--- src/rtl/crc_frame_engine_pkg.sv ---
// Shared types for the CRC frame engine.
//   crc_state_t : engine FSM states (idle, running through bytes, publishing result)
//   crc_mode_t  : generate (report CRC) or check (compare against expected CRC)
package crc_frame_engine_pkg;

    typedef enum logic [1:0] {ST_IDLE, ST_RUN, ST_FINISH} crc_state_t;

    typedef enum logic {CRC_GEN, CRC_CHECK} crc_mode_t;

    // Byte index counter width; one spare bit so N_BYTES = 1 still gets a real vector.
    function automatic int unsigned idx_width(input int unsigned n_bytes);
        return $clog2(n_bytes) + 1;
    endfunction

endpackage

--- src/rtl/crc_frame_engine_if.sv ---
// Request/result bundle between frame-assembly logic (master) and the CRC engine (slave).
//   start, mode, bytes_flat, crc_expected, abort : request side, driven by master
//   busy, done, aborted, crc_out, crc_ok         : status/result side, driven by engine
interface crc_frame_engine_if #(
    parameter int unsigned N_BYTES = 6,
    parameter int unsigned CRC_W   = 8
);

    logic                   start;
    logic                   mode;
    logic [8*N_BYTES-1:0]   bytes_flat;
    logic [CRC_W-1:0]       crc_expected;
    logic                   abort;
    logic                   busy;
    logic                   done;
    logic                   aborted;
    logic [CRC_W-1:0]       crc_out;
    logic                   crc_ok;

    modport master (
        output start,
        output mode,
        output bytes_flat,
        output crc_expected,
        output abort,
        input  busy,
        input  done,
        input  aborted,
        input  crc_out,
        input  crc_ok
    );

    modport slave (
        input  start,
        input  mode,
        input  bytes_flat,
        input  crc_expected,
        input  abort,
        output busy,
        output done,
        output aborted,
        output crc_out,
        output crc_ok
    );

endinterface

--- src/rtl/crc_frame_engine_byte_step.sv ---
// Combinational CRC update for one byte: MSB-first, non-reflected, eight unrolled bit steps.
//   crc_in   : current CRC register
//   byte_in  : data byte, bit 7 consumed first
//   crc_next : CRC register after the byte
module crc_frame_engine_byte_step #(
    parameter int unsigned       CRC_W = 8,
    parameter logic [CRC_W-1:0]  POLY  = CRC_W'(8'h07)
) (
    input  logic [CRC_W-1:0] crc_in,
    input  logic [7:0]       byte_in,
    output logic [CRC_W-1:0] crc_next
);

    logic [CRC_W-1:0] acc;

    always_comb begin
        acc = crc_in;
        for (int i = 7; i >= 0; i--) begin
            // Feedback is the outgoing MSB XOR the incoming data bit.
            if (acc[CRC_W-1] ^ byte_in[i]) begin
                acc = {acc[CRC_W-2:0], 1'b0} ^ POLY;
            end else begin
                acc = {acc[CRC_W-2:0], 1'b0};
            end
        end
    end

    assign crc_next = acc;

endmodule

--- src/rtl/crc_frame_engine.sv ---
// Fixed-length frame CRC engine with generate and check modes.
// A start in idle snapshots the frame, mode and expected CRC, then one byte is folded in per
// cycle; a final cycle publishes crc_out/crc_ok and pulses done. Abort cancels a busy operation
// and pulses aborted while leaving the previous result untouched.
//   clk : clock, rising edge
//   rst : asynchronous reset, active-high
//   bus : request/result bundle (slave side), see crc_frame_engine_if
module crc_frame_engine
    import crc_frame_engine_pkg::*;
#(
    parameter int unsigned       N_BYTES = 6,
    parameter int unsigned       CRC_W   = 8,
    parameter logic [CRC_W-1:0]  POLY    = CRC_W'(8'h07),
    parameter logic [CRC_W-1:0]  INIT    = '0,
    parameter logic [CRC_W-1:0]  XOR_OUT = '0
) (
    input  logic              clk,
    input  logic              rst,
    crc_frame_engine_if.slave bus
);

    localparam int unsigned      IDX_W    = idx_width(N_BYTES);
    localparam logic [IDX_W-1:0] LAST_IDX = IDX_W'(N_BYTES - 1);

    crc_state_t           state_q;
    logic [8*N_BYTES-1:0] snap_bytes_q;
    crc_mode_t            snap_mode_q;
    logic [CRC_W-1:0]     snap_expected_q;
    logic [CRC_W-1:0]     crc_reg_q;
    logic [IDX_W-1:0]     idx_q;
    logic                 done_q;
    logic                 aborted_q;
    logic [CRC_W-1:0]     crc_out_q;
    logic                 crc_ok_q;

    logic [7:0]           cur_byte;
    logic [CRC_W-1:0]     crc_next;
    logic [CRC_W-1:0]     crc_final;

    // Byte mux over the snapshot; idx only ranges over valid bytes while running.
    always_comb begin
        cur_byte = '0;
        for (int k = 0; k < N_BYTES; k++) begin
            if (idx_q == IDX_W'(k)) begin
                cur_byte = snap_bytes_q[8*k +: 8];
            end
        end
    end

    crc_frame_engine_byte_step #(
        .CRC_W (CRC_W),
        .POLY  (POLY)
    ) u_byte_step (
        .crc_in   (crc_reg_q),
        .byte_in  (cur_byte),
        .crc_next (crc_next)
    );

    assign crc_final = crc_reg_q ^ XOR_OUT;

    always_ff @(posedge clk or posedge rst) begin
        if (rst) begin
            state_q         <= ST_IDLE;
            snap_bytes_q    <= '0;
            snap_mode_q     <= CRC_GEN;
            snap_expected_q <= '0;
            crc_reg_q       <= '0;
            idx_q           <= '0;
            done_q          <= 1'b0;
            aborted_q       <= 1'b0;
            crc_out_q       <= '0;
            crc_ok_q        <= 1'b0;
        end else begin
            done_q    <= 1'b0;
            aborted_q <= 1'b0;
            unique case (state_q)
                ST_IDLE: begin
                    // Abort in idle only suppresses a simultaneous start.
                    if (bus.start && !bus.abort) begin
                        snap_bytes_q    <= bus.bytes_flat;
                        snap_mode_q     <= crc_mode_t'(bus.mode);
                        snap_expected_q <= bus.crc_expected;
                        crc_reg_q       <= INIT;
                        idx_q           <= '0;
                        state_q         <= ST_RUN;
                    end
                end
                ST_RUN: begin
                    if (bus.abort) begin
                        aborted_q <= 1'b1;
                        state_q   <= ST_IDLE;
                    end else begin
                        crc_reg_q <= crc_next;
                        idx_q     <= idx_q + 1'b1;
                        if (idx_q == LAST_IDX) begin
                            state_q <= ST_FINISH;
                        end
                    end
                end
                ST_FINISH: begin
                    if (bus.abort) begin
                        aborted_q <= 1'b1;
                    end else begin
                        crc_out_q <= crc_final;
                        crc_ok_q  <= (snap_mode_q == CRC_CHECK) && (crc_final == snap_expected_q);
                        done_q    <= 1'b1;
                    end
                    state_q <= ST_IDLE;
                end
                default: state_q <= ST_IDLE;
            endcase
        end
    end

    assign bus.busy    = (state_q != ST_IDLE);
    assign bus.done    = done_q;
    assign bus.aborted = aborted_q;
    assign bus.crc_out = crc_out_q;
    assign bus.crc_ok  = crc_ok_q;

endmodule

--- src/flat_wrapper.sv ---
// flat-port wrapper written by rule: the top's interface ports become plain ports
module crc_frame_engine_flat import crc_frame_engine_pkg::*;
#(
    parameter int unsigned       N_BYTES = 6,
    parameter int unsigned       CRC_W   = 8,
    parameter logic [CRC_W-1:0]  POLY    = CRC_W'(8'h07),
    parameter logic [CRC_W-1:0]  INIT    = '0,
    parameter logic [CRC_W-1:0]  XOR_OUT = '0
)
  (clk, rst, bus_start, bus_mode, bus_bytes_flat, bus_crc_expected, bus_abort, bus_busy, bus_done, bus_aborted, bus_crc_out, bus_crc_ok);
  crc_frame_engine_if #(.N_BYTES(N_BYTES), .CRC_W(CRC_W)) bus_i ();
  input  logic clk;
  input  logic rst;
  input wire logic [$bits(bus_i.start)-1:0] bus_start;
  input wire logic [$bits(bus_i.mode)-1:0] bus_mode;
  input wire logic [$bits(bus_i.bytes_flat)-1:0] bus_bytes_flat;
  input wire logic [$bits(bus_i.crc_expected)-1:0] bus_crc_expected;
  input wire logic [$bits(bus_i.abort)-1:0] bus_abort;
  output wire logic [$bits(bus_i.busy)-1:0] bus_busy;
  output wire logic [$bits(bus_i.done)-1:0] bus_done;
  output wire logic [$bits(bus_i.aborted)-1:0] bus_aborted;
  output wire logic [$bits(bus_i.crc_out)-1:0] bus_crc_out;
  output wire logic [$bits(bus_i.crc_ok)-1:0] bus_crc_ok;
  assign bus_i.start = bus_start;
  assign bus_i.mode = bus_mode;
  assign bus_i.bytes_flat = bus_bytes_flat;
  assign bus_i.crc_expected = bus_crc_expected;
  assign bus_i.abort = bus_abort;
  assign bus_busy = bus_i.busy;
  assign bus_done = bus_i.done;
  assign bus_aborted = bus_i.aborted;
  assign bus_crc_out = bus_i.crc_out;
  assign bus_crc_ok = bus_i.crc_ok;
  crc_frame_engine #(.N_BYTES(N_BYTES), .CRC_W(CRC_W), .POLY(POLY), .INIT(INIT), .XOR_OUT(XOR_OUT)) u_core (.clk(clk), .rst(rst), .bus(bus_i));
endmodule
--- config.mk ---
export PLATFORM = ihp-sg13g2
export DESIGN_NAME = crc_frame_engine_flat
export DESIGN_NICKNAME = d
export VERILOG_FILES = /design/src/rtl/crc_frame_engine_pkg.sv /design/src/rtl/crc_frame_engine_if.sv /design/src/rtl/crc_frame_engine_byte_step.sv /design/src/rtl/crc_frame_engine.sv /design/src/flat_wrapper.sv
export SDC_FILE = /design/constraint.sdc
export NUM_CORES = 1
export LEC_CHECK = 0
export BUFFER_PORTS_ARGS = -buffer_cell sg13g2_buf_2
export CORE_MARGIN = 24
export CORE_UTILIZATION = 45
export CTS_CLUSTER_DIAMETER = 100
export DETAILED_ROUTE_END_ITERATION = 7
export PLACE_DENSITY = 0.68
export SLEW_MARGIN = 20
export SYNTH_ARGS = -nofsm -noshare
export SYNTH_HDL_FRONTEND = slang
export SYNTH_SLANG_ARGS = --single-unit
--- constraint.sdc ---
create_clock -name clk -period 2.7 [get_ports clk]
set_input_delay 0.81 -clock clk [delete_from_list [all_inputs] [get_ports clk]]
set_output_delay 0.81 -clock clk [all_outputs]
set_load 0.03 [all_outputs]
==> run_results.csv, run 1 <==
group,metric,value,unit
cts,cts_setup_buffers,0,
synth,synth_area_leaders,"dfrbpq_1 (57%), mux2_1 (22%), xnor2_1 (4.4%), xor2_1 (2.1%), nand2_1 (1.8%)",
cts,cts_tree,"done",
timing,slew_headroom,86.6,%
pwr,p_int,2.81,mW
pwr,ir_drop,6.32,mV
drt,vias,2393,
drt,routed_wl,12100,um
floorplanning,tap-cell-count,0,
synth,synth.distinct_cells,26,
timing,rsz0062_at_grt,"false",
global_routing,grt_pass1_wl,18400,um
layout,n_antenna_cell,0,
synth,syn_area_per_cell,23.8,sq um
cts,htree_num_levels,4,
layout,areaGrowthSynthToFinish,16.3,%
timing,fin_crit_sh,63.3,%
cts,ctsHoldBuffers,0,
pwr,p_seq_share,57.5,%
floorplanning,die_w,173,um
timing,fin_ws,0.990,ns
pwr,p_sw,0.745,mW
placement,port_buffers,72,
floorplanning,start_util,46.5,%
drt,drt_iter0_drc,108,
drt,drc,0,
layout,final_cells,413,
placement,place.gp.congestion,0.493,
cts,cts_sinks,82,
synth,syn-cell-area,6990,sq um
setup_path,arrival,1.92,ns
timing,setup_tns,0,ns
synth,yosysSeqAreaShare,57.5,%
pwr,p_clk_share,21.9,%
pwr,leakagePower,485,nW
min_path,hold_class,"reg -> reg",
synth,netlist.area_leader.share,57.5,%
floorplanning,pin_count,73,
timing,fin_skew,0.00411,ns
cts,cts.repair.resized,0,
floorplanning,core_area,15000,sq um
cts,cts_max_path_buffers,2,
placement,post-place-ws,0.629,ns
timing,drv_fanout,1,
layout,num-nets-final,462,
layout,layout_common_cells,"mux2_1 (86), dfrbpq_1 (82), buf_2 (75)",
setup_path,crit_path_max_fanout,8,
timing,setup_viol,0,
global_routing,grt_max_degree,17,
status,failed_checks,"fanout limit",
setup_path,required,2.91,ns
timing,layout_min_cycle_time,1.71,ns
floorplanning,dieArea,29800,sq um
timing,hold_viol_final,0,
setup_path,critPathLaunchType,"input port",
placement,place_hpwl,9740,um
cts,clk_pin_slew,0.03,ns
timing,worst_pin_slew,0.335,ns
status,status,"finished, violations left",
setup_path,critPathCaptureType,"register",
global_routing,antenna_found_initial,0,
pwr,power.share.combinational,20.6,%
timing,hold_slack,0.311,ns
drt,drtPass1Iterations,4,
timing,slew_viol_final,0,
layout,fin_area,8120,sq um
placement,placed_cell_area,7660,sq um
cts,cts_buffers,17,
cts,clock-root-buffer,"buf_4",
floorplanning,die_h,173,um
synth,synth_nets,355,
pwr,power_density,437,nW/um^2
global_routing,gr-total-overflow,0,
setup_path,criticalPathCategory,"in -> reg",
synth,ys_seq_elements,82,
synth,syn_inst,294,
floorplanning,fp-row-count,32,
layout,layout_commonest_cell,"mux2_1",
placement,dp_cells,382,
global_routing,grt_use_total,5.69,%
global_routing,grt_pass1_vias,2704,
cts,clk_latency,0.33,ns
synth,synth_top_area_cell,"dfrbpq_1",
run,cap_violations,0,
synth,synth_warnings,1,
drt,drtAntennaViolNets,0,
drt,routed_via_density,5.79,
timing,fmax,585,MHz
drt,wl_per_cell,29.3,um
layout,drive_above_1_share,23.0,%
pwr,swShare,21.0,%
==> synth_stat cells, drive strengths merged <==
cell,count
mux2,86
dfrbpq,82
xnor2,21
nand2,17
buf,15
o21ai,13
xor2,10
nand3,7
nand4,7
and2,6
nor2,5
nor2b,5
a221oi,4
nand3b,4
inv,3
nor3,3
a21o,1
a21oi,1
a22oi,1
and3,1
nor4,1
or2,1
==> power by group through the flow <==
stage                     registers, mW  logic (mW)  clock network, mW
after detailed placement           2.06       0.734                  0
after floorplan                    2.03       0.632                  0
after global routing               2.07       0.801              0.845
final                              2.04       0.731              0.777
after CTS                          2.05       0.735              0.802
after global placement             2.06       0.721                  0
==> logic make-up after synthesis <==
| family | after synthesis | synth area share, % |
|---|---|---|
| AO/OA/AOI/OAI | 20 | 2.98 |
| XOR/XNOR | 31 | 6.44 |
| buffers and inverters | 18 | 3.32 |
| flip-flops | 82 | 57.5 |
| multiplexers | 86 | 22.3 |
| AND/OR/NAND/NOR | 57 | 7.45 |
==> stage by stage <==
step	util [%]	power (mW)
4_1_cts	54.0	3.59
2_1_floorplan	-	2.66
3_5_place_dp	50.9	2.80
5_1_grt	54.0	3.71
6_report	54.0	3.55
3_3_place_gp	50.9	2.78
==> area by class of cell <==
cell class	count	area, sq um
clock buffers	17	392
multi-input cells	194	2740
inverters	3	16.3
clock inverters	14	76.2
fillers	802	6910
repair buffers	103	884
flip-flops and latches	82	4020
==> sequential cells by signal, indices dropped and copies added (netlist names) <==
signal	cells
u_core.bus.aborted	1
u_core.bus.crc_ok	1
u_core.bus.crc_out	8
u_core.bus.done	1
u_core.crc_final	8
u_core.idx_q	4
u_core.snap_bytes_q	48
u_core.snap_expected_q	8
u_core.snap_mode_q	1
u_core.state_q	2
==> per-layer routing <==
layer   share of wire [%]  vias up  wire length, um  track usage, %
Metal1                  -     1321                -               -
Metal4                1.2        0              145               0
Metal5                  0        -                0               0
Metal3                 44       29             5340            9.23
Metal2                 55     1043             6620            14.0
==> worst paths after layout <==
kind	start	endpoint	slack [ns]	cells past startpoint
worst max-delay path	bus_abort	u_core.snap_expected_q[1]	0.99	6
worst min-delay path	u_core.bus.crc_ok	u_core.bus.crc_ok	0.31	2
worst max register to register	u_core.idx_q[0]	u_core.crc_final[1]	1.07	7
worst min register to register	u_core.bus.crc_ok	u_core.bus.crc_ok	0.31	2
max in group asynchronous	rst	u_core.snap_bytes_q[8]	1.31	4
min in group asynchronous	rst	u_core.snap_bytes_q[47]	0.84	2
==> worst max-delay path: stages <==
cell and delay [ns]:
buf_2 0.06, nor2_1 0.12, nand3b_1 0.33, buf_2 0.22, buf_1 0.19, mux2_1 0.17
(Power assumes the default switching activity.)
==> inputs of run 2 (changes only) <==
--- a/config.mk
+++ b/config.mk
@@ -10,7 +10,7 @@
 export CORE_UTILIZATION = 45
 export CTS_CLUSTER_DIAMETER = 100
 export DETAILED_ROUTE_END_ITERATION = 7
-export PLACE_DENSITY = 0.68
+export PLACE_DENSITY = 0.71
 export SLEW_MARGIN = 20
 export SYNTH_ARGS = -nofsm -noshare
 export SYNTH_HDL_FRONTEND = slang
==> constraint.sdc (replaced) <==
create_clock -name clk -period 1.5 [get_ports clk]
set_input_delay 0.45 -clock clk [delete_from_list [all_inputs] [get_ports clk]]
set_output_delay 0.45 -clock clk [all_outputs]
set_load 0.03 [all_outputs]
==> run 2 against run 1 <==
Compared with the run above: the flow still finishes with violations (fanout limit); sequential share of layout area is 1.3 points lower; power rose by 84%; routed wire length is 4.3% higher; clock power grew 83%; critical path depth up 3; die area did not move; clock skew hardly changed; setup slack got worse by 0.90 ns; global-route usage up 0.20 points; non-clock buffer count is 23 higher; via count is 6.9% higher; largest power group unchanged.
==> run_results.csv, run 2 (same netlist as run 1, synthesis figures left out) <==
group,metric,value,unit
pwr,p_sw,1.41,mW
min_path,min_path_cells,2,
global_routing,grt_max_degree,17,
setup_path,slowest_delay,0.21,ns
timing,hold_viol_final,0,
pwr,p_seq_share,56.4,%
layout,layout_commonest_cell,"mux2_1",
timing,drv_fanout,1,
min_path,hold_class,"in -> reg",
layout,nFillCells,793,
layout,regMostFlops,"u_core.snap_bytes_q",
timing,setup_viol,0,
timing,layout_min_cycle_time,1.41,ns
pwr,swShare,21.6,%
placement,dp_cells,400,
floorplanning,pin_count,73,
placement,port_buffers,72,
layout,layout_common_cells,"mux2_1 (86), buf_2 (80), dfrbpq_1 (79)",
floorplanning,die_w,173,um
global_routing,grt_pass1_wl,19000,um
layout,num-nets-final,485,
cts,clk_pin_slew,0.04,ns
drt,wl_metal3,5520,um
timing,fmax,709,MHz
timing,slew_viol_final,0,
pwr,power.share.combinational,22.0,%
drt,drtPass1Iterations,4,
run,cap_violations,0,
cts,htree_num_levels,4,
layout,largest_reg_flops,48,
layout,n_antenna_cell,0,
pwr,power_density,784,nW/um^2
setup_path,arrival,1.62,ns
drt,wirelength_metal2,6830,um
layout,final_cells,436,
pwr,leakagePower,475,nW
timing,fin_skew,0.00385,ns
floorplanning,tap-cell-count,0,
placement,place.gp.congestion,0.485,
placement,placed_cell_area,7820,sq um
global_routing,gr-total-overflow,0,
status,status,"finished, violations left",
drt,drt_iter0_drc,180,
setup_path,critPathLaunchType,"register",
setup_path,required,1.71,ns
floorplanning,fp-row-count,32,
setup_path,critPathCapture,"u_core.crc_final[2]",
floorplanning,die_h,173,um
pwr,ir_drop,10.6,mV
pwr,p_int,5.14,mW
status,failed_checks,"fanout limit",
setup_path,cp-startpoint,"u_core.idx_q[0]",
drt,wl_metal4,276,um
setup_path,r2r_end,"u_core.crc_final[2]",
cts,cts_buffers,17,
pwr,power.total,6.55,mW
layout,drive_above_1_share,25.2,%
timing,fin_crit_sh,94.1,%
timing,worst_pin_slew,0.356,ns
drt,drc,0,
global_routing,antenna_found_initial,0,
setup_path,reg2reg_slack,0.09,ns
setup_path,criticalPathCategory,"reg -> reg",
drt,drtAntennaViolNets,0,
setup_path,cp_cell_sequence,"buf_4 -> mux2_1 -> nand3b_1 -> nand4_1 -> xor2_1 -> xnor2_1 -> buf_2 -> xnor2_1 -> o21ai_1",
layout,fin_area,8360,sq um
drt,wl_per_cell,29.0,um
timing,hold_slack,0.279,ns
placement,place_hpwl,10100,um
cts,ctsHoldBuffers,0,
cts,clk_latency,0.34,ns
floorplanning,core_area,15000,sq um
setup_path,crit_path_max_fanout,7,
global_routing,grt_pass1_vias,2790,
floorplanning,dieArea,29800,sq um
cts,clock-root-buffer,"buf_4",
floorplanning,start_util,46.5,%
setup_path,r2r-start,"u_core.idx_q[0]",
global_routing,grt_use_total,5.89,%
timing,rsz0062_at_grt,"true",
setup_path,cp_slowest_cell,"dfrbpq_2",
drt,routed_via_density,5.87,
cts,cts_max_path_buffers,2,
drt,vias,2559,
setup_path,r2r_cells,9,
pwr,p_clk_share,21.6,%
setup_path,critPathCaptureType,"register",
layout,areaGrowthSynthToFinish,19.6,%
cts,cts_tree,"done",
timing,slew_headroom,85.8,%
setup_path,crit_top_cell,"xnor2_1",
cts,cts_sinks,82,
drt,routed_wl,12600,um
-- run 2: metal layers --
layer	track usage (%)	vias up	share of wire, %
Metal1	-	1384	-
Metal2	14.9	1128	54
Metal3	9.31	45	44
Metal4	0	2	2.2
Metal5	0	-	0.063
-- run 2: critical path, delay by kind of cell (launching register included) --
family / cells / cell delay (ns)
simple gates: 2 / 0.23
xor+xnor: 3 / 0.36
mux: 1 / 0.17
buf+inv: 2 / 0.23
compound gates: 1 / 0.09
flops: 1 / 0.21
-- run 2: timing repair --
action                                  in CTS  in global routing
endpoints found under the setup margin       0                  8
resized for setup                            0                 11
hold endpoints to repair                     0                  0
setup buffers                                0                  5
-- run 2: worst min path at each step --
stage	start	endpoint	slack, ns
4_1_cts	bus_abort	u_core.bus.aborted	0.27
5_1_grt	bus_abort	u_core.bus.aborted	0.25
3_3_place_gp	u_core.bus.crc_ok	u_core.bus.crc_ok	0.29
6_report	bus_abort	u_core.bus.aborted	0.28
3_5_place_dp	u_core.bus.crc_ok	u_core.bus.crc_ok	0.29
2_1_floorplan	u_core.snap_mode_q	u_core.bus.crc_ok	0.27
-- run 2: per-stage QoR --
| step | util (%) | setup TNS, ns | worst slack (ns) |
|---|---|---|---|
| floorplan | - | 0 | 0.128 |
| global placement | 52.0 | 0 | 0.0876 |
| detailed placement | 52.0 | 0 | 0.0135 |
| CTS | 55.1 | 0 | 0.00842 |
| global route | 55.6 | -0.0291 | -0.0207 |
| finish | 55.6 | 0 | 0.0889 |
-- run 2: layout make-up --
cell class                      count  area [sq um]  share of cell area (%)
Timing Repair Buffer              126          1100                    13.2
Multi-Input combinational cell    194          2740                    32.8
Sequential cell                    82          4020                    48.1
Clock buffer                       17           392                    4.69
Inverter                            3          18.1                   0.217
Clock inverter                     14          76.2                   0.912
-- run 2: power by group through the flow --
stage | sequential, mW | clock [mW] | combinational (mW)
global placement | 3.72 | 0 | 1.34
finish | 3.69 | 1.42 | 1.44
floorplan | 3.64 | 0 | 1.14
global route | 3.74 | 1.54 | 1.58
CTS | 3.70 | 1.44 | 1.39
detailed placement | 3.73 | 0 | 1.39
==> inputs of run 3 (changes only) <==
--- a/config.mk
+++ b/config.mk
@@ -7,10 +7,9 @@
 export LEC_CHECK = 0
 export BUFFER_PORTS_ARGS = -buffer_cell sg13g2_buf_2
 export CORE_MARGIN = 24
-export CORE_UTILIZATION = 45
+export CORE_UTILIZATION = 35
 export CTS_CLUSTER_DIAMETER = 100
 export DETAILED_ROUTE_END_ITERATION = 7
-export PLACE_DENSITY = 0.71
 export SLEW_MARGIN = 20
 export SYNTH_ARGS = -nofsm -noshare
 export SYNTH_HDL_FRONTEND = slang
==> run 3 against run 2 <==
Compared with the run above: the run still ends with fanout limit unresolved; combinational power hardly changed; die area is 20% higher; worst hold slack gained 0.017 ns; critical endpoint is now u_core.crc_final[1].
==> run_results.csv, run 3 (same netlist as run 1, synthesis figures left out) <==
group,metric,value,unit
status,status,"finished, violations left",
status,failed_checks,"fanout limit",
pwr,ir_drop,27.6,mV
pwr,p_seq_share,49.5,%
setup_path,criticalPathCategory,"reg -> reg",
layout,regMostFlops,"u_core.snap_bytes_q",
timing,drv_fanout,1,
placement,place.gp.congestion,0.518,
drt,routed_via_density,6.00,
setup_path,required,1.65,ns
pwr,p_sw,1.55,mW
global_routing,antenna_found_initial,0,
layout,areaGrowthSynthToFinish,24.4,%
timing,setup_viol,0,
global_routing,grt_max_degree,17,
global_routing,grt_use_total,5.04,%
cts,clock-root-buffer,"buf_8",
layout,final_cells,431,
setup_path,cp_slowest_cell,"dfrbpq_1",
setup_path,crit_path_max_fanout,8,
pwr,leakagePower,724,nW
global_routing,gr-total-overflow,0,
global_routing,grt_pass1_wl,19700,um
drt,drt_iter0_drc,161,
cts,htree_num_levels,4,
setup_path,critPathLaunchType,"register",
layout,num-nets-final,480,
floorplanning,die_h,189,um
timing,setup_tns,0,ns
timing,slew_headroom,85.2,%
global_routing,grt_pass1_vias,2847,
setup_path,crit_top_cell,"xnor2_1",
cts,clk_latency,0.29,ns
min_path,hold_class,"reg -> reg",
timing,slew_viol_final,0,
cts,cts_sinks,82,
pwr,p_clk_share,31.3,%
floorplanning,fp-row-count,36,
min_path,min_path_cells,2,
setup_path,reg2reg_slack,0.05,ns
timing,fin_crit_sh,97.0,%
floorplanning,tap-cell-count,0,
placement,dp_cells,397,
timing,worst_pin_slew,0.371,ns
setup_path,slowest_delay,0.28,ns
setup_path,r2r_end,"u_core.crc_final[1]",
layout,layout_commonest_cell,"mux2_1",
timing,layout_min_cycle_time,1.45,ns
setup_path,r2r_cells,8,
drt,routed_wl,13100,um
layout,nFillCells,1100,
floorplanning,pin_count,73,
layout,drive_above_1_share,26.2,%
pwr,p_int,5.94,mW
floorplanning,dieArea,35800,sq um
layout,layout_common_cells,"mux2_1 (86), buf_2 (83), dfrbpq_1 (81)",
floorplanning,core_area,19200,sq um
cts,cts_buffers,17,
drt,drtAntennaViolNets,0,
min_path,hold_end,"u_core.bus.crc_ok",
layout,largest_reg_flops,48,
pwr,power_density,861,nW/um^2
min_path,min_from,"u_core.snap_mode_q",
floorplanning,start_util,36.4,%
pwr,power.share.combinational,19.2,%
timing,hold_slack,0.296,ns
timing,fin_skew,0.00503,ns
drt,drtPass1Iterations,4,
setup_path,r2r-start,"u_core.idx_q[2]",
cts,cts_tree,"done",
placement,placed_cell_area,7790,sq um
pwr,swShare,20.7,%
cts,clk_pin_slew,0.03,ns
setup_path,cp_cell_sequence,"nor2b_1 -> nor2b_2 -> a221oi_1 -> xnor2_1 -> xnor2_1 -> buf_2 -> xor2_1 -> o21ai_1",
placement,post-place-ws,0.0432,ns
drt,wl_per_cell,30.5,um
cts,cts_max_path_buffers,2,
timing,fin_ws,0.0453,ns
drt,vias,2586,
run,cap_violations,0,
drt,drc,0,
placement,port_buffers,72,
floorplanning,die_w,189,um
setup_path,arrival,1.61,ns
placement,place_hpwl,10600,um
setup_path,critPathCaptureType,"register",
timing,hold_viol_final,0,
layout,fin_area,8690,sq um
timing,fmax,687,MHz
layout,n_antenna_cell,0,
## run 3: cell count changes in the layout (fill, tap and decap cells not counted)
cell	before	now
dfrbpq_2	3	1
nor2_1	5	4
buf_2	80	83
buf_4	5	4
buf_1	41	33
buf_8	17	2
buf_16	0	16
nor3_2	0	1
dfrbpq_1	79	81
nor2_2	0	1
nor3_1	3	2
## run 3: area by class of cell
cell class | instances | area (sq um) | share of cell area (%)
multi-input cells | 194 | 2750 | 31.7
inverters | 3 | 18.1 | 0.209
repair buffers | 121 | 1070 | 12.4
clock buffers | 17 | 749 | 8.62
flip-flops and latches | 82 | 4020 | 46.2
clock inverters | 14 | 76.2 | 0.877
## run 3: what timing repair did
action | in CTS | in global routing
endpoints found under the hold margin | 0 | 0
endpoints found under the setup margin | 0 | 8
setup buffers | 0 | 3
gates resized for setup | 0 | 11
hold buffers | 0 | 0
## run 3: how the worst max path moves through the flow
stage,from,end,slack (ns),cells past startpoint
2_1_floorplan,rst,u_core.bus.aborted,0.13,1
6_report,u_core.idx_q[2],u_core.crc_final[1],0.05,8
3_3_place_gp,u_core.idx_q[0],u_core.crc_final[4],0.08,8
5_1_grt,u_core.idx_q[2],u_core.crc_final[1],-0.07,8
3_5_place_dp,u_core.idx_q[0],u_core.crc_final[1],0.04,8
4_1_cts,u_core.idx_q[0],u_core.crc_final[1],0.02,8
## run 3: critical path, delay by kind of cell (launching register included)
family	cells	cell delay, ns
AO/OA/AOI/OAI	2	0.22
XOR/XNOR	3	0.39
flip-flops	1	0.28
buffers and inverters	1	0.11
AND/OR/NAND/NOR	2	0.31
## run 3: stage by stage
| stage | total power, mW | util (%) |
|---|---|---|
| finish | 7.49 | 45.3 |
| global route | 7.79 | 45.3 |
| CTS | 7.45 | 44.9 |
| detailed placement | 5.09 | 40.6 |
| global placement | 5.07 | 40.6 |
| floorplan | 4.78 | - |
## run 3: power groups by stage
stage	Combinational (mW)	Sequential (mW)	Clock, mW
2_1_floorplan	1.14	3.64	0
3_3_place_gp	1.33	3.74	0
3_5_place_dp	1.35	3.74	0
4_1_cts	1.36	3.71	2.38
5_1_grt	1.57	3.75	2.47
6_report	1.44	3.70	2.34
## run 3: layer usage
metal	track usage [%]	routed length, um
Metal3	8.46	5900
Metal2	12.0	6920
Metal5	0	0
Metal4	0.111	311
